## config.mk

```make
export PLATFORM = ihp-sg13g2
export DESIGN_NAME = nap_countdown
export DESIGN_NICKNAME = d
export VERILOG_FILES = /design/src/rtl/nap_pkg.sv /design/src/rtl/bcd_digit_dec.sv /design/src/rtl/nap_countdown.sv
export SDC_FILE = /design/constraint.sdc
export NUM_CORES = 1
export LEC_CHECK = 0
export BUFFER_PORTS_ARGS = -buffer_cell sg13g2_buf_1
export CAP_MARGIN = 20
export CORE_MARGIN = 24
export CORE_UTILIZATION = 45
export DETAILED_ROUTE_END_ITERATION = 16
export HOLD_SLACK_MARGIN = 0.05
export PLACE_DENSITY = 0.68
export SLEW_MARGIN = 20
export SYNTH_ARGS = -nofsm -noshare
export SYNTH_HDL_FRONTEND = slang
export SYNTH_SLANG_ARGS = --single-unit
```

## constraint.sdc

```tcl
create_clock -name clock -period 1.8 [get_ports clock]
set_clock_uncertainty 0.2 [all_clocks]
set_input_delay 0.18 -clock clock [delete_from_list [all_inputs] [get_ports clock]]
set_output_delay 0.18 -clock clock [all_outputs]
set_load 0.01 [all_outputs]
```

## src/rtl/nap_pkg.sv

```systemverilog
// Shared types and constants for the nap countdown timer.
// Latency: n/a (declarations only).
// Backpressure: n/a (declarations only).
package nap_pkg;

    // One BCD digit.
    localparam int DIG_W = 4;

    // Default wrap values: seconds-tens wraps to 5, every other digit to 9.
    localparam logic [DIG_W-1:0] DIG_MAX_DFLT      = 4'd9;
    localparam logic [DIG_W-1:0] SEC_TENS_MAX_DFLT = 4'd5;

    // Width of the post-expiry alarm tick counter (ALARM_TICKS is 1..255).
    localparam int ALARM_CNT_W = 8;

    typedef enum logic [2:0] {
        IDLE   = 3'd0,
        ARMED  = 3'd1,
        RUN    = 3'd2,
        PAUSED = 3'd3,
        ALARM  = 3'd4
    } nap_state_t;

    // Saturate a loaded digit to its legal maximum.
    function automatic logic [DIG_W-1:0] clamp_digit(input logic [DIG_W-1:0] d,
                                                      input logic [DIG_W-1:0] lim);
        return (d > lim) ? lim : d;
    endfunction

endpackage

```

## src/rtl/bcd_digit_dec.sv

```systemverilog
// One stage of the BCD borrow chain: decrements a digit when borrow-in is set.
// Latency: combinational, zero cycles.
// Backpressure: none.
//
// Ports:
//   in   [3:0]  current digit value
//   bin         borrow in (decrement request for this digit)
//   max  [3:0]  value the digit wraps to when decremented from 0
//   out  [3:0]  next digit value
//   bout        borrow out to the next more significant digit
module bcd_digit_dec
    import nap_pkg::*;
(
    input  logic [DIG_W-1:0] in,
    input  logic             bin,
    input  logic [DIG_W-1:0] max,
    output logic [DIG_W-1:0] out,
    output logic             bout
);

    always_comb begin
        out  = in;
        bout = 1'b0;
        if (bin) begin
            if (in == '0) begin
                out  = max;
                bout = 1'b1;
            end else begin
                out = in - DIG_W'(1);
            end
        end
    end

endmodule

```

## src/rtl/nap_countdown.sv

```systemverilog
// MM:SS BCD countdown timer with run/pause control and a self-clearing alarm.
// Latency: every output is a flop; an input effect is visible one cycle after the sampling edge.
// Backpressure: none; inputs are level/pulse commands sampled every rising edge.
//
// Ports:
//   clock            system clock, rising edge
//   reset            asynchronous, active-high
//   tick             single-cycle 1 Hz enable
//   load             capture set_min/set_sec (sanitised) into the count
//   set_min/set_sec  BCD {tens,ones} load values
//   start / pause    resume / suspend countdown
//   ack              clear the alarm
//   min / sec        current BCD count
//   running / alarm  high while in RUN / ALARM
module nap_countdown
    import nap_pkg::*;
#(
    parameter int unsigned      ALARM_TICKS  = 10,
    parameter logic [DIG_W-1:0] SEC_TENS_MAX = SEC_TENS_MAX_DFLT,
    parameter logic [DIG_W-1:0] DIG_MAX      = DIG_MAX_DFLT
) (
    input  logic       clock,
    input  logic       reset,
    input  logic       tick,
    input  logic       load,
    input  logic [7:0] set_min,
    input  logic [7:0] set_sec,
    input  logic       start,
    input  logic       pause,
    input  logic       ack,
    output logic [7:0] min,
    output logic [7:0] sec,
    output logic       running,
    output logic       alarm
);

    localparam logic [ALARM_CNT_W-1:0] ALARM_LAST = ALARM_CNT_W'(ALARM_TICKS - 1);

    nap_state_t             state;
    nap_state_t             state_nxt;
    logic [7:0]             min_nxt;
    logic [7:0]             sec_nxt;
    logic [ALARM_CNT_W-1:0] alarm_cnt;
    logic [ALARM_CNT_W-1:0] alarm_cnt_nxt;

    logic [7:0] load_min;
    logic [7:0] load_sec;
    logic       count_nz;

    // Load sanitising: out-of-range digits saturate rather than being rejected.
    assign load_min = {clamp_digit(set_min[7:4], DIG_MAX), clamp_digit(set_min[3:0], DIG_MAX)};
    assign load_sec = {clamp_digit(set_sec[7:4], SEC_TENS_MAX), clamp_digit(set_sec[3:0], DIG_MAX)};
    assign count_nz = (min != 8'h00) || (sec != 8'h00);

    // Borrow chain, least significant digit first. The chain is always
    // evaluated; its result is only used on a RUN tick.
    logic [DIG_W-1:0] so_out, st_out, mo_out, mt_out;
    logic             so_bout, st_bout, mo_bout, mt_bout;
    logic             dec_expire;

    bcd_digit_dec u_sec_ones (
        .in   (sec[3:0]),
        .bin  (1'b1),
        .max  (DIG_MAX),
        .out  (so_out),
        .bout (so_bout)
    );

    bcd_digit_dec u_sec_tens (
        .in   (sec[7:4]),
        .bin  (so_bout),
        .max  (SEC_TENS_MAX),
        .out  (st_out),
        .bout (st_bout)
    );

    bcd_digit_dec u_min_ones (
        .in   (min[3:0]),
        .bin  (st_bout),
        .max  (DIG_MAX),
        .out  (mo_out),
        .bout (mo_bout)
    );

    bcd_digit_dec u_min_tens (
        .in   (min[7:4]),
        .bin  (mo_bout),
        .max  (DIG_MAX),
        .out  (mt_out),
        .bout (mt_bout)
    );

    // Expiry when the decremented value is 00:00. A borrow out of minutes-tens
    // would mean decrementing from 00:00, which RUN never holds; it is folded
    // into expiry so the timer can never wrap to 99:59 and keep running.
    assign dec_expire = ({mt_out, mo_out, st_out, so_out} == 16'h0000) || mt_bout;

    // Commands that have no meaning in the current state are ignored outright
    // rather than masking lower-priority commands (e.g. load in RUN does not
    // block pause, start in RUN does not block tick).
    always_comb begin
        state_nxt     = state;
        min_nxt       = min;
        sec_nxt       = sec;
        alarm_cnt_nxt = alarm_cnt;

        unique case (state)
            IDLE: begin
                if (load) begin
                    min_nxt   = load_min;
                    sec_nxt   = load_sec;
                    state_nxt = ARMED;
                end
            end

            ARMED: begin
                if (load) begin
                    min_nxt = load_min;
                    sec_nxt = load_sec;
                end else if (start && count_nz) begin
                    state_nxt = RUN;
                end
            end

            RUN: begin
                if (pause) begin
                    state_nxt = PAUSED;
                end else if (tick) begin
                    min_nxt = {mt_out, mo_out};
                    sec_nxt = {st_out, so_out};
                    if (dec_expire) begin
                        state_nxt     = ALARM;
                        alarm_cnt_nxt = '0;
                    end
                end
            end

            PAUSED: begin
                if (load) begin
                    min_nxt   = load_min;
                    sec_nxt   = load_sec;
                    state_nxt = ARMED;
                end else if (start) begin
                    state_nxt = RUN;
                end
            end

            ALARM: begin
                if (ack) begin
                    state_nxt     = IDLE;
                    alarm_cnt_nxt = '0;
                end else if (tick) begin
                    if (alarm_cnt == ALARM_LAST) begin
                        state_nxt     = IDLE;
                        alarm_cnt_nxt = '0;
                    end else begin
                        alarm_cnt_nxt = alarm_cnt + ALARM_CNT_W'(1);
                    end
                end
            end

            default: begin
                state_nxt     = IDLE;
                alarm_cnt_nxt = '0;
            end
        endcase
    end

    // running/alarm are registered from the next state so they flip on the
    // same edge as the state register and the count.
    always_ff @(posedge clock or posedge reset) begin
        if (reset) begin
            state     <= IDLE;
            min       <= 8'h00;
            sec       <= 8'h00;
            alarm_cnt <= '0;
            running   <= 1'b0;
            alarm     <= 1'b0;
        end else begin
            state     <= state_nxt;
            min       <= min_nxt;
            sec       <= sec_nxt;
            alarm_cnt <= alarm_cnt_nxt;
            running   <= (state_nxt == RUN);
            alarm     <= (state_nxt == ALARM);
        end
    end

endmodule
```

==> results of run 1 <==
==> flip-flops by register name, indices dropped and copies added, names as in the netlist <==
signal	count
state	2
min	8
alarm	1
sec	8
running	1
alarm_cnt	8
==> routing by layer <==
| layer | routed length [um] | part of all wire [%] |
|---|---|---|
| Metal4 | 135 | 1.9 |
| Metal3 | 3209 | 46 |
| Metal2 | 3697 | 52 |
| Metal5 | 0 | 0 |
==> critical path, cell delays in order, from the launching register on <==
cell and delay (ns):
dfrbpq_1 0.26, nor2b_1 0.14, mux2_1 0.13, and2_2 0.18, buf_1 0.17, nand3_1 0.09
dlygate4sd3_1 0.39, nand3_1 0.04
==> logic make-up after synthesis <==
logic type | share of synthesized area [%]
buffers and inverters | 5.352
muxes | 1.622
DFF | 40.87
AOI/OAI and AO/OA | 18.59
and+or+nand+nor | 33.57
==> final timing paths <==
kind	cells past startpoint	slack [ns]	start	to
min in group asynchronous	2	0.08	reset	alarm_cnt[1]
max in group asynchronous	4	0.92	reset	min[3]
hold reg to reg	2	0.12	min[4]	min[4]
setup reg to reg	7	0.09	state[1]	min[5]
setup / recovery	7	0.09	state[1]	min[5]
hold / removal	4	0.07	set_sec[5]	sec[5]
==> cell usage in the layout, fill, tap and decap left out <==
cell,instances
or2_1,2
nand3_1,19
nor2_1,18
dlygate4sd3_1,12
nor4_1,4
nor2b_1,10
mux2_1,3
and2_1,10
o21ai_1,35
nand2_1,12
or3_1,1
nand2b_1,9
and3_1,2
nand4_1,10
a221oi_1,1
a22oi_1,9
a21o_1,6
buf_1,56
or4_1,1
buf_4,5
dfrbpq_1,28
nand3b_1,4
nor3_2,1
a21oi_1,13
inv_1,19
nor3_1,10
buf_2,3
and2_2,2
and4_1,2
nor4_2,2
==> area by class of cell <==
type / count / area share (%)
Clock buffer: 5 / 1.821
Multi-Input combinational cell: 186 / 45.36
Sequential cell: 28 / 34.43
Timing Repair Buffer: 71 / 15.80
Inverter: 19 / 2.596
==> per-stage QoR <==
step / setup slack [ns] / utilization [%] / std cells
final: 0.08783 / 55.76 / 309
after global routing: 0.002833 / 55.76 / 309
after global placement: 0.2389 / 51.98 / 292
after detailed placement: 0.1905 / 51.98 / 292
after floorplan: 0.4164 / - / 243
after CTS: 0.03141 / 55.74 / 309
==> power groups by stage <==
stage / sequential, mW / combinational (mW) / clock, mW
floorplan: 1.20 / 0.364 / 0
global placement: 1.20 / 0.594 / 0
detailed placement: 1.20 / 0.596 / 0
CTS: 1.20 / 0.617 / 0.235
global route: 1.22 / 0.685 / 0.258
finish: 1.20 / 0.611 / 0.228
==> cell usage after synthesis, drive strengths merged <==
library cell	instances	area, um^2
o21ai	35	317.5
dfrbpq	28	1372
inv	19	103.4
nand3	19	172.4
nor2	18	130.6
a21oi	13	117.9
and2	12	110.7
nand2	12	87.09
nor3	11	107.0
buf	10	76.20
nand4	10	108.9
nor2b	10	90.72
a22oi	9	97.64
nand2b	9	81.65
a21o	6	76.20
nor4	6	87.09
nand3b	4	50.80
mux2	3	54.43
and3	2	25.40
and4	2	29.03
or2	2	18.14
a221oi	1	14.52
or3	1	12.70
or4	1	14.52
==> repair_timing <==
item | in CTS | in global routing
endpoints found under the setup margin | 0 | 1
endpoints found under the hold margin | 10 | 0
hold buffers | 12 | 0
gates resized for setup | 0 | 1
==> flow_metrics.tcl, run 1 <==
set metrics [dict create \
    status "completed" \
    drv_fanout 0 \
    syn_area_per_cell_um2 13.81 \
    wl_per_cell_um 22.79 \
    required_ns 1.68 \
    power_frac_clock_pct 11.2 \
    peakVddDrop_mv 7.343 \
    powerDensity_nw_per_um2 510.5 \
    internal_power_mw 1.405 \
    cts_buffers 5 \
    power_mw 2.034 \
    clock_path_buffers 2 \
    cap_viol_max_count 0 \
    syn-cell-area_um2 3357 \
    grt_util_metal3_pct 8.964 \
    multiInputGateArea_um2 1807 \
    drive_gt1_share_pct 4.207 \
    fin_nets 334 \
    hold_viol_final 0 \
    cts_root_buf "buf_4" \
    start_util_pct 46.98 \
    synthDistinctLibCells 28 \
    fillers 419 \
    grt_setup_unrepaired "false" \
    cp_max_fo 8 \
    clk_pin_slew_ns 0.05 \
    hold_class "input port to flip-flop" \
    tritoncts "built" \
    crit_arrival_ns 1.59 \
    synth_nets 266 \
    power_frac_seq_pct 58.8 \
    p_sw_mw 0.6286 \
    dpl_cell_area_um2 3714 \
    finalCritPeriodShare_pct 95.12 \
    slew_violations 0 \
    postCtsSetupBuffers 0 \
    leakage_nw 214.7 \
    tightest_slew_ns 0.2794 \
    grt_start_max_net_pins 9 \
    io_pins 41 \
    grt_overflow_total 0 \
    crit_type "flip-flop to flip-flop" \
    taps 0 \
    drc_errors 0 \
    use_metal4_pct 0 \
    start_kind "flip-flop" \
    rows 22 \
    die_x_um 134.4 \
    drt_iter0_markers 144 \
    dieArea_um2 18050 \
    dp_hpwl_mm 5.548 \
    cts.sinks 28 \
    hold_ws_ns 0.06712 \
    viasPerCell 6.133 \
    diodes 0 \
    fin_tns_setup_ns 0 \
    first_pass_iters 4 \
    metal2_usage_pct 13.98 \
    area_growth_pct 18.70 \
    io_buffers 40 \
    setup_viol 0 \
    max_freq_ghz 0.5841 \
    final-seq-area_um2 1372 \
    ys_warn_count 1 \
    slew_headroom_pct 88.86 \
    dr_total_vias 1895 \
    grt_pass1_vias 1912 \
    design_area_um2 3984 \
    htreeDepth 2 \
    synth_seq_area_share_pct 40.87 \
    wl_mm 7.042 \
    grt_pass1_wl_mm 11.69 \
    p_comb_share_pct 30.0 \
    grt_antenna_before_repair 0 \
    swShare_pct 30.90 \
    core_region_area_um2 7145 \
    ant_nets 0 \
    clk_latency_ns 0.20 \
    critPathCaptureType "flip-flop" \
    syn_inst 243 \
    die_h_um 134.4 \
    grt_busiest_layer "Metal2" \
    globalplace.congestion 0.5114 \
    ys_ff_latch 28 \
    grtUsageTotal_pct 5.593 \
    fin_crit_ns 1.712 \
]
Power figures use the tool's default switching activity.
==> run 2, diff against run 1 <==
--- a/config.mk
+++ b/config.mk
@@ -7,11 +7,11 @@
 export LEC_CHECK = 0
 export BUFFER_PORTS_ARGS = -buffer_cell sg13g2_buf_1
 export CAP_MARGIN = 20
-export CORE_MARGIN = 24
+export CORE_MARGIN = 22
 export CORE_UTILIZATION = 45
 export DETAILED_ROUTE_END_ITERATION = 16
 export HOLD_SLACK_MARGIN = 0.05
-export PLACE_DENSITY = 0.68
+export PLACE_DENSITY_LB_ADDON = 0.08
 export SLEW_MARGIN = 20
 export SYNTH_ARGS = -nofsm -noshare
 export SYNTH_HDL_FRONTEND = slang
==> flow_metrics.tcl, run 2 (synthesized netlist as in run 1, its figures left out) <==
set metrics [dict create \
    status "completed" \
    clk_latency_ns 0.19 \
    drive_gt1_share_pct 4.575 \
    fin_crit_ns 1.653 \
    reg2reg_depth 7 \
    grt_pass1_vias 1915 \
    metal2Wirelength_mm 3.660 \
    crit_buf_inv 3 \
    finalCritPeriodShare_pct 91.82 \
    cts_root_buf "buf_4" \
    die_x_um 130.4 \
    io_buffers 40 \
    drc_errors 0 \
    grt_pass1_wl_mm 11.71 \
    fillers 440 \
    die_h_um 130.4 \
    grt_setup_unrepaired "false" \
    hold_viol_final 0 \
    grt_antenna_before_repair 0 \
    worstHoldPathCells 4 \
    hold_class "input port to flip-flop" \
    grt_start_max_net_pins 9 \
    drv_fanout 0 \
    slowest_stage "dlygate4sd3_1" \
    drt_iter0_markers 58 \
    power_mw 2.033 \
    crit_path_max_incr_delay_ns 0.38 \
    core_region_area_um2 7145 \
    peakVddDrop_mv 3.537 \
    slew_headroom_pct 89.00 \
    wl_mm 7.249 \
    grt_overflow_total 0 \
    max_freq_ghz 0.6051 \
    slew_violations 0 \
    htreeDepth 2 \
    cts.sinks 28 \
    wl_per_cell_um 23.69 \
    dr_total_vias 1895 \
    crit_chain "nand2b_1 -> nor2_1 -> buf_1 -> buf_2 -> nor4_1 -> dlygate4sd3_1 -> o21ai_1" \
    taps 0 \
    setup_viol 0 \
    globalplace.congestion 0.5371 \
    required_ns 1.66 \
    dp_hpwl_mm 5.684 \
    fin_nets 331 \
    diodes 0 \
    most-common-layout-cells "54 x buf_1, 35 x o21ai_1, 28 x dfrbpq_1" \
    r2r_start "state[1]" \
    fin_tns_setup_ns 0 \
    min_from "set_sec[2]" \
    cp_num_cells 7 \
    metal4_length_um 147 \
    cpLargestDelayFamily "buffers and inverters" \
    cap_viol_max_count 0 \
    powerDensity_nw_per_um2 514.4 \
    layout_commonest_cell "buf_1" \
    ant_nets 0 \
    start_util_pct 46.98 \
    tritoncts "built" \
    io_pins 41 \
    reg.largest.list "alarm_cnt: 8 flops, min: 8 flops, sec: 8 flops" \
    crit_type "flip-flop to flip-flop" \
    start_kind "flip-flop" \
    routed-wl-metal3_mm 3.440 \
    viasPerCell 6.193 \
    clk_pin_slew_ns 0.05 \
    clock_path_buffers 2 \
    dieArea_um2 17000 \
    crit_arrival_ns 1.52 \
    first_pass_iters 4 \
    ctsResizeCount 0 \
    cp-startpoint "state[1]" \
    cts_buffers 5 \
    r2r_slack_ns 0.15 \
    tightest_slew_ns 0.2759 \
    critPathCaptureType "flip-flop" \
    leakage_nw 211.4 \
    cp_max_fo 7 \
    rows 22 \
    area_growth_pct 17.73 \
    grtUsageTotal_pct 5.830 \
]
run 2: cell types whose count changed in the layout (fill, tap and decap cells not counted), sizes merged:
cell	delta
dlygate4sd3	-3
run 2: power by group:
group / switching, mW / internal (mW)
registers: 0.157 / 1.04
logic: 0.345 / 0.260
clock network: 0.129 / 0.103
run 2: worst register-to-register path: cells and delay by family, from the launching register on:
family          cells  stage delay [ns]
compound gates      1             0.09
simple gates        3             0.26
flops               1             0.26
buf+inv             3             0.71
run 2: through the flow:
| step | utilization, % | hold slack, ns | std cells | cell area [um^2] | setup WS (ns) |
|---|---|---|---|---|---|
| 2_1_floorplan | - | 0.09645 | 243 | 3357 | 0.4164 |
| 3_3_place_gp | 52.23 | 0.1008 | 292 | 3732 | 0.2731 |
| 3_5_place_dp | 52.23 | 0.09947 | 292 | 3732 | 0.2256 |
| 4_1_cts | 55.31 | 0.05401 | 306 | 3952 | 0.1537 |
| 5_1_grt | 55.31 | 0.06831 | 306 | 3952 | 0.02322 |
| 6_report | 55.31 | 0.06156 | 306 | 3952 | 0.1472 |
run 2: what timing repair did:
item,CTS,global route
hold buffers,9,0
hold endpoints to repair,8,0
setup buffers,0,0
run 2: final timing paths:
check | to
setup / recovery | sec[4]
hold / removal | sec[2]
setup reg to reg | sec[4]
hold reg to reg | state[0]
max in group asynchronous | min[3]
min in group asynchronous | alarm_cnt[4]
run 2: layer usage:
layer,vias to the layer above,share of wire (%),GRT usage (%)
Metal5,-,0,0
Metal2,848,50,14.01
Metal4,0,2.0,0
Metal1,1015,-,-
Metal3,32,47,9.806
run 2: area by class of cell:
class,count,area (um^2),area share (%)
clock buffers,5,72.58,1.837
inverters,19,103.4,2.617
multi-input cells,186,1805,45.68
flip-flops and latches,28,1372,34.71
repair buffers,68,598.8,15.15
==> run 3, diff against run 2 <==
--- a/config.mk
+++ b/config.mk
@@ -12,6 +12,7 @@
 export DETAILED_ROUTE_END_ITERATION = 16
 export HOLD_SLACK_MARGIN = 0.05
 export PLACE_DENSITY_LB_ADDON = 0.08
+export RECOVER_POWER = 100
 export SLEW_MARGIN = 20
 export SYNTH_ARGS = -nofsm -noshare
 export SYNTH_HDL_FRONTEND = slang
==> flow_metrics.tcl, run 3 (synthesized netlist as in run 1, its figures left out) <==
set metrics [dict create \
    crit_type "flip-flop to flip-flop" \
    diodes 0 \
    clk_pin_slew_ns 0.05 \
    drive_gt1_share_pct 3.922 \
    cap_viol_max_count 0 \
    globalplace.congestion 0.5371 \
    hold_viol_final 0 \
    finalCritPeriodShare_pct 91.79 \
    cts_root_buf "buf_4" \
    worstHoldPathCells 4 \
    tightest_slew_ns 0.2759 \
    fin_crit_ns 1.652 \
    die_h_um 130.4 \
    drt_iter0_markers 57 \
    min_from "set_sec[2]" \
    drv_fanout 0 \
    start_kind "flip-flop" \
    ctsResizeCount 0 \
    clock_path_buffers 2 \
    min_to "sec[2]" \
    slew_headroom_pct 89.00 \
    layout_commonest_cell "buf_1" \
    ant_nets 0 \
    tritoncts "built" \
    reg.largest.list "alarm_cnt: 8 flops, min: 8 flops, sec: 8 flops" \
    area_growth_pct 17.19 \
    powerDensity_nw_per_um2 516.6 \
    clk_latency_ns 0.19 \
    hold_ws_ns 0.06159 \
    core_region_area_um2 7145 \
    drc_errors 0 \
    crit_arrival_ns 1.52 \
    io_pins 41 \
    taps 0 \
    cts_buffers 5 \
    dr_total_vias 1899 \
    design_area_um2 3934 \
    grtUsageTotal_pct 5.830 \
    r2r_start "state[1]" \
    r2r_slack_ns 0.15 \
    setup_viol 0 \
    cts.sinks 28 \
    wl_mm 7.248 \
    required_ns 1.66 \
    dp_hpwl_mm 5.684 \
    cp_max_fo 7 \
    status "completed" \
    peakVddDrop_mv 3.536 \
    dieArea_um2 17000 \
    reg2reg_depth 7 \
    grt_pass1_wl_mm 11.71 \
    hold_class "input port to flip-flop" \
    max_freq_ghz 0.6052 \
    first_pass_iters 4 \
    die_x_um 130.4 \
    leakage_nw 211.5 \
    wl_per_cell_um 23.69 \
    dpl_cell_area_um2 3732 \
    postCtsSetupBuffers 0 \
    io_buffers 40 \
    viasPerCell 6.206 \
    grt_pass1_vias 1915 \
    rows 22 \
    fin_nets 331 \
    grt_setup_unrepaired "false" \
    most-common-layout-cells "56 x buf_1, 35 x o21ai_1, 28 x dfrbpq_1" \
    rr_endpoint "sec[4]" \
    grt_start_max_net_pins 9 \
    fin_tns_setup_ns 0 \
    critPathCaptureType "flip-flop" \
    grt_overflow_total 0 \
    grt_antenna_before_repair 0 \
    start_util_pct 46.98 \
    slew_violations 0 \
    htreeDepth 2 \
]
==> run 3: layer usage <==
metal	global-route usage, %	wire, um
Metal5	0	0
Metal4	0	167
Metal3	9.806	3452
Metal2	14.01	3629
==> run 3: what timing repair did <==
item,in CTS,in global routing
hold buffers,9,0
setup endpoints to repair,0,0
hold endpoints to repair,8,0
==> run 3: layout make-up <==
| class | instances | area (um^2) |
|---|---|---|
| repair buffers | 68 | 580.6 |
| flip-flops and latches | 28 | 1372 |
| fillers | 443 | 3211 |
| clock buffers | 5 | 72.58 |
| inverters | 19 | 103.4 |
| multi-input cells | 186 | 1805 |
==> run 3: worst max-delay path, cell delays in order (launching register included) <==
cell and delay [ns]:
dfrbpq_1 0.26, nand2b_1 0.12, nor2_1 0.08, buf_1 0.17
buf_2 0.16, nor4_1 0.06, dlygate4sd3_1 0.38, o21ai_1 0.09
==> run 3: report_power, final <==
group	switching, mW	internal [mW]
sequential	0.157	1.04
clock	0.130	0.103
combinational	0.345	0.257
total	0.633	1.40
==> run 3: how the worst max path moves through the flow <==
stage,slack [ns],startpoint,endpoint,depth (start not counted)
floorplan,0.42,sec[7],alarm_cnt[6],6
global placement,0.27,sec[0],min[3],6
detailed placement,0.23,sec[0],min[3],6
CTS,0.15,state[1],sec[4],7
global route,0.02,state[1],sec[4],7
finish,0.15,state[1],sec[4],7
==> run 3: metrics by stage <==
| stage | utilization, % | setup slack [ns] | total power [mW] | cells |
|---|---|---|---|---|
| global placement | 52.23 | 0.2731 | 1.811 | 292 |
| detailed placement | 52.23 | 0.2256 | 1.807 | 292 |
| finish | 55.05 | 0.1477 | 2.032 | 306 |
| global route | 55.05 | 0.02322 | 2.155 | 306 |
| floorplan | - | 0.4164 | 1.562 | 243 |
| CTS | 55.31 | 0.1537 | 2.052 | 306 |
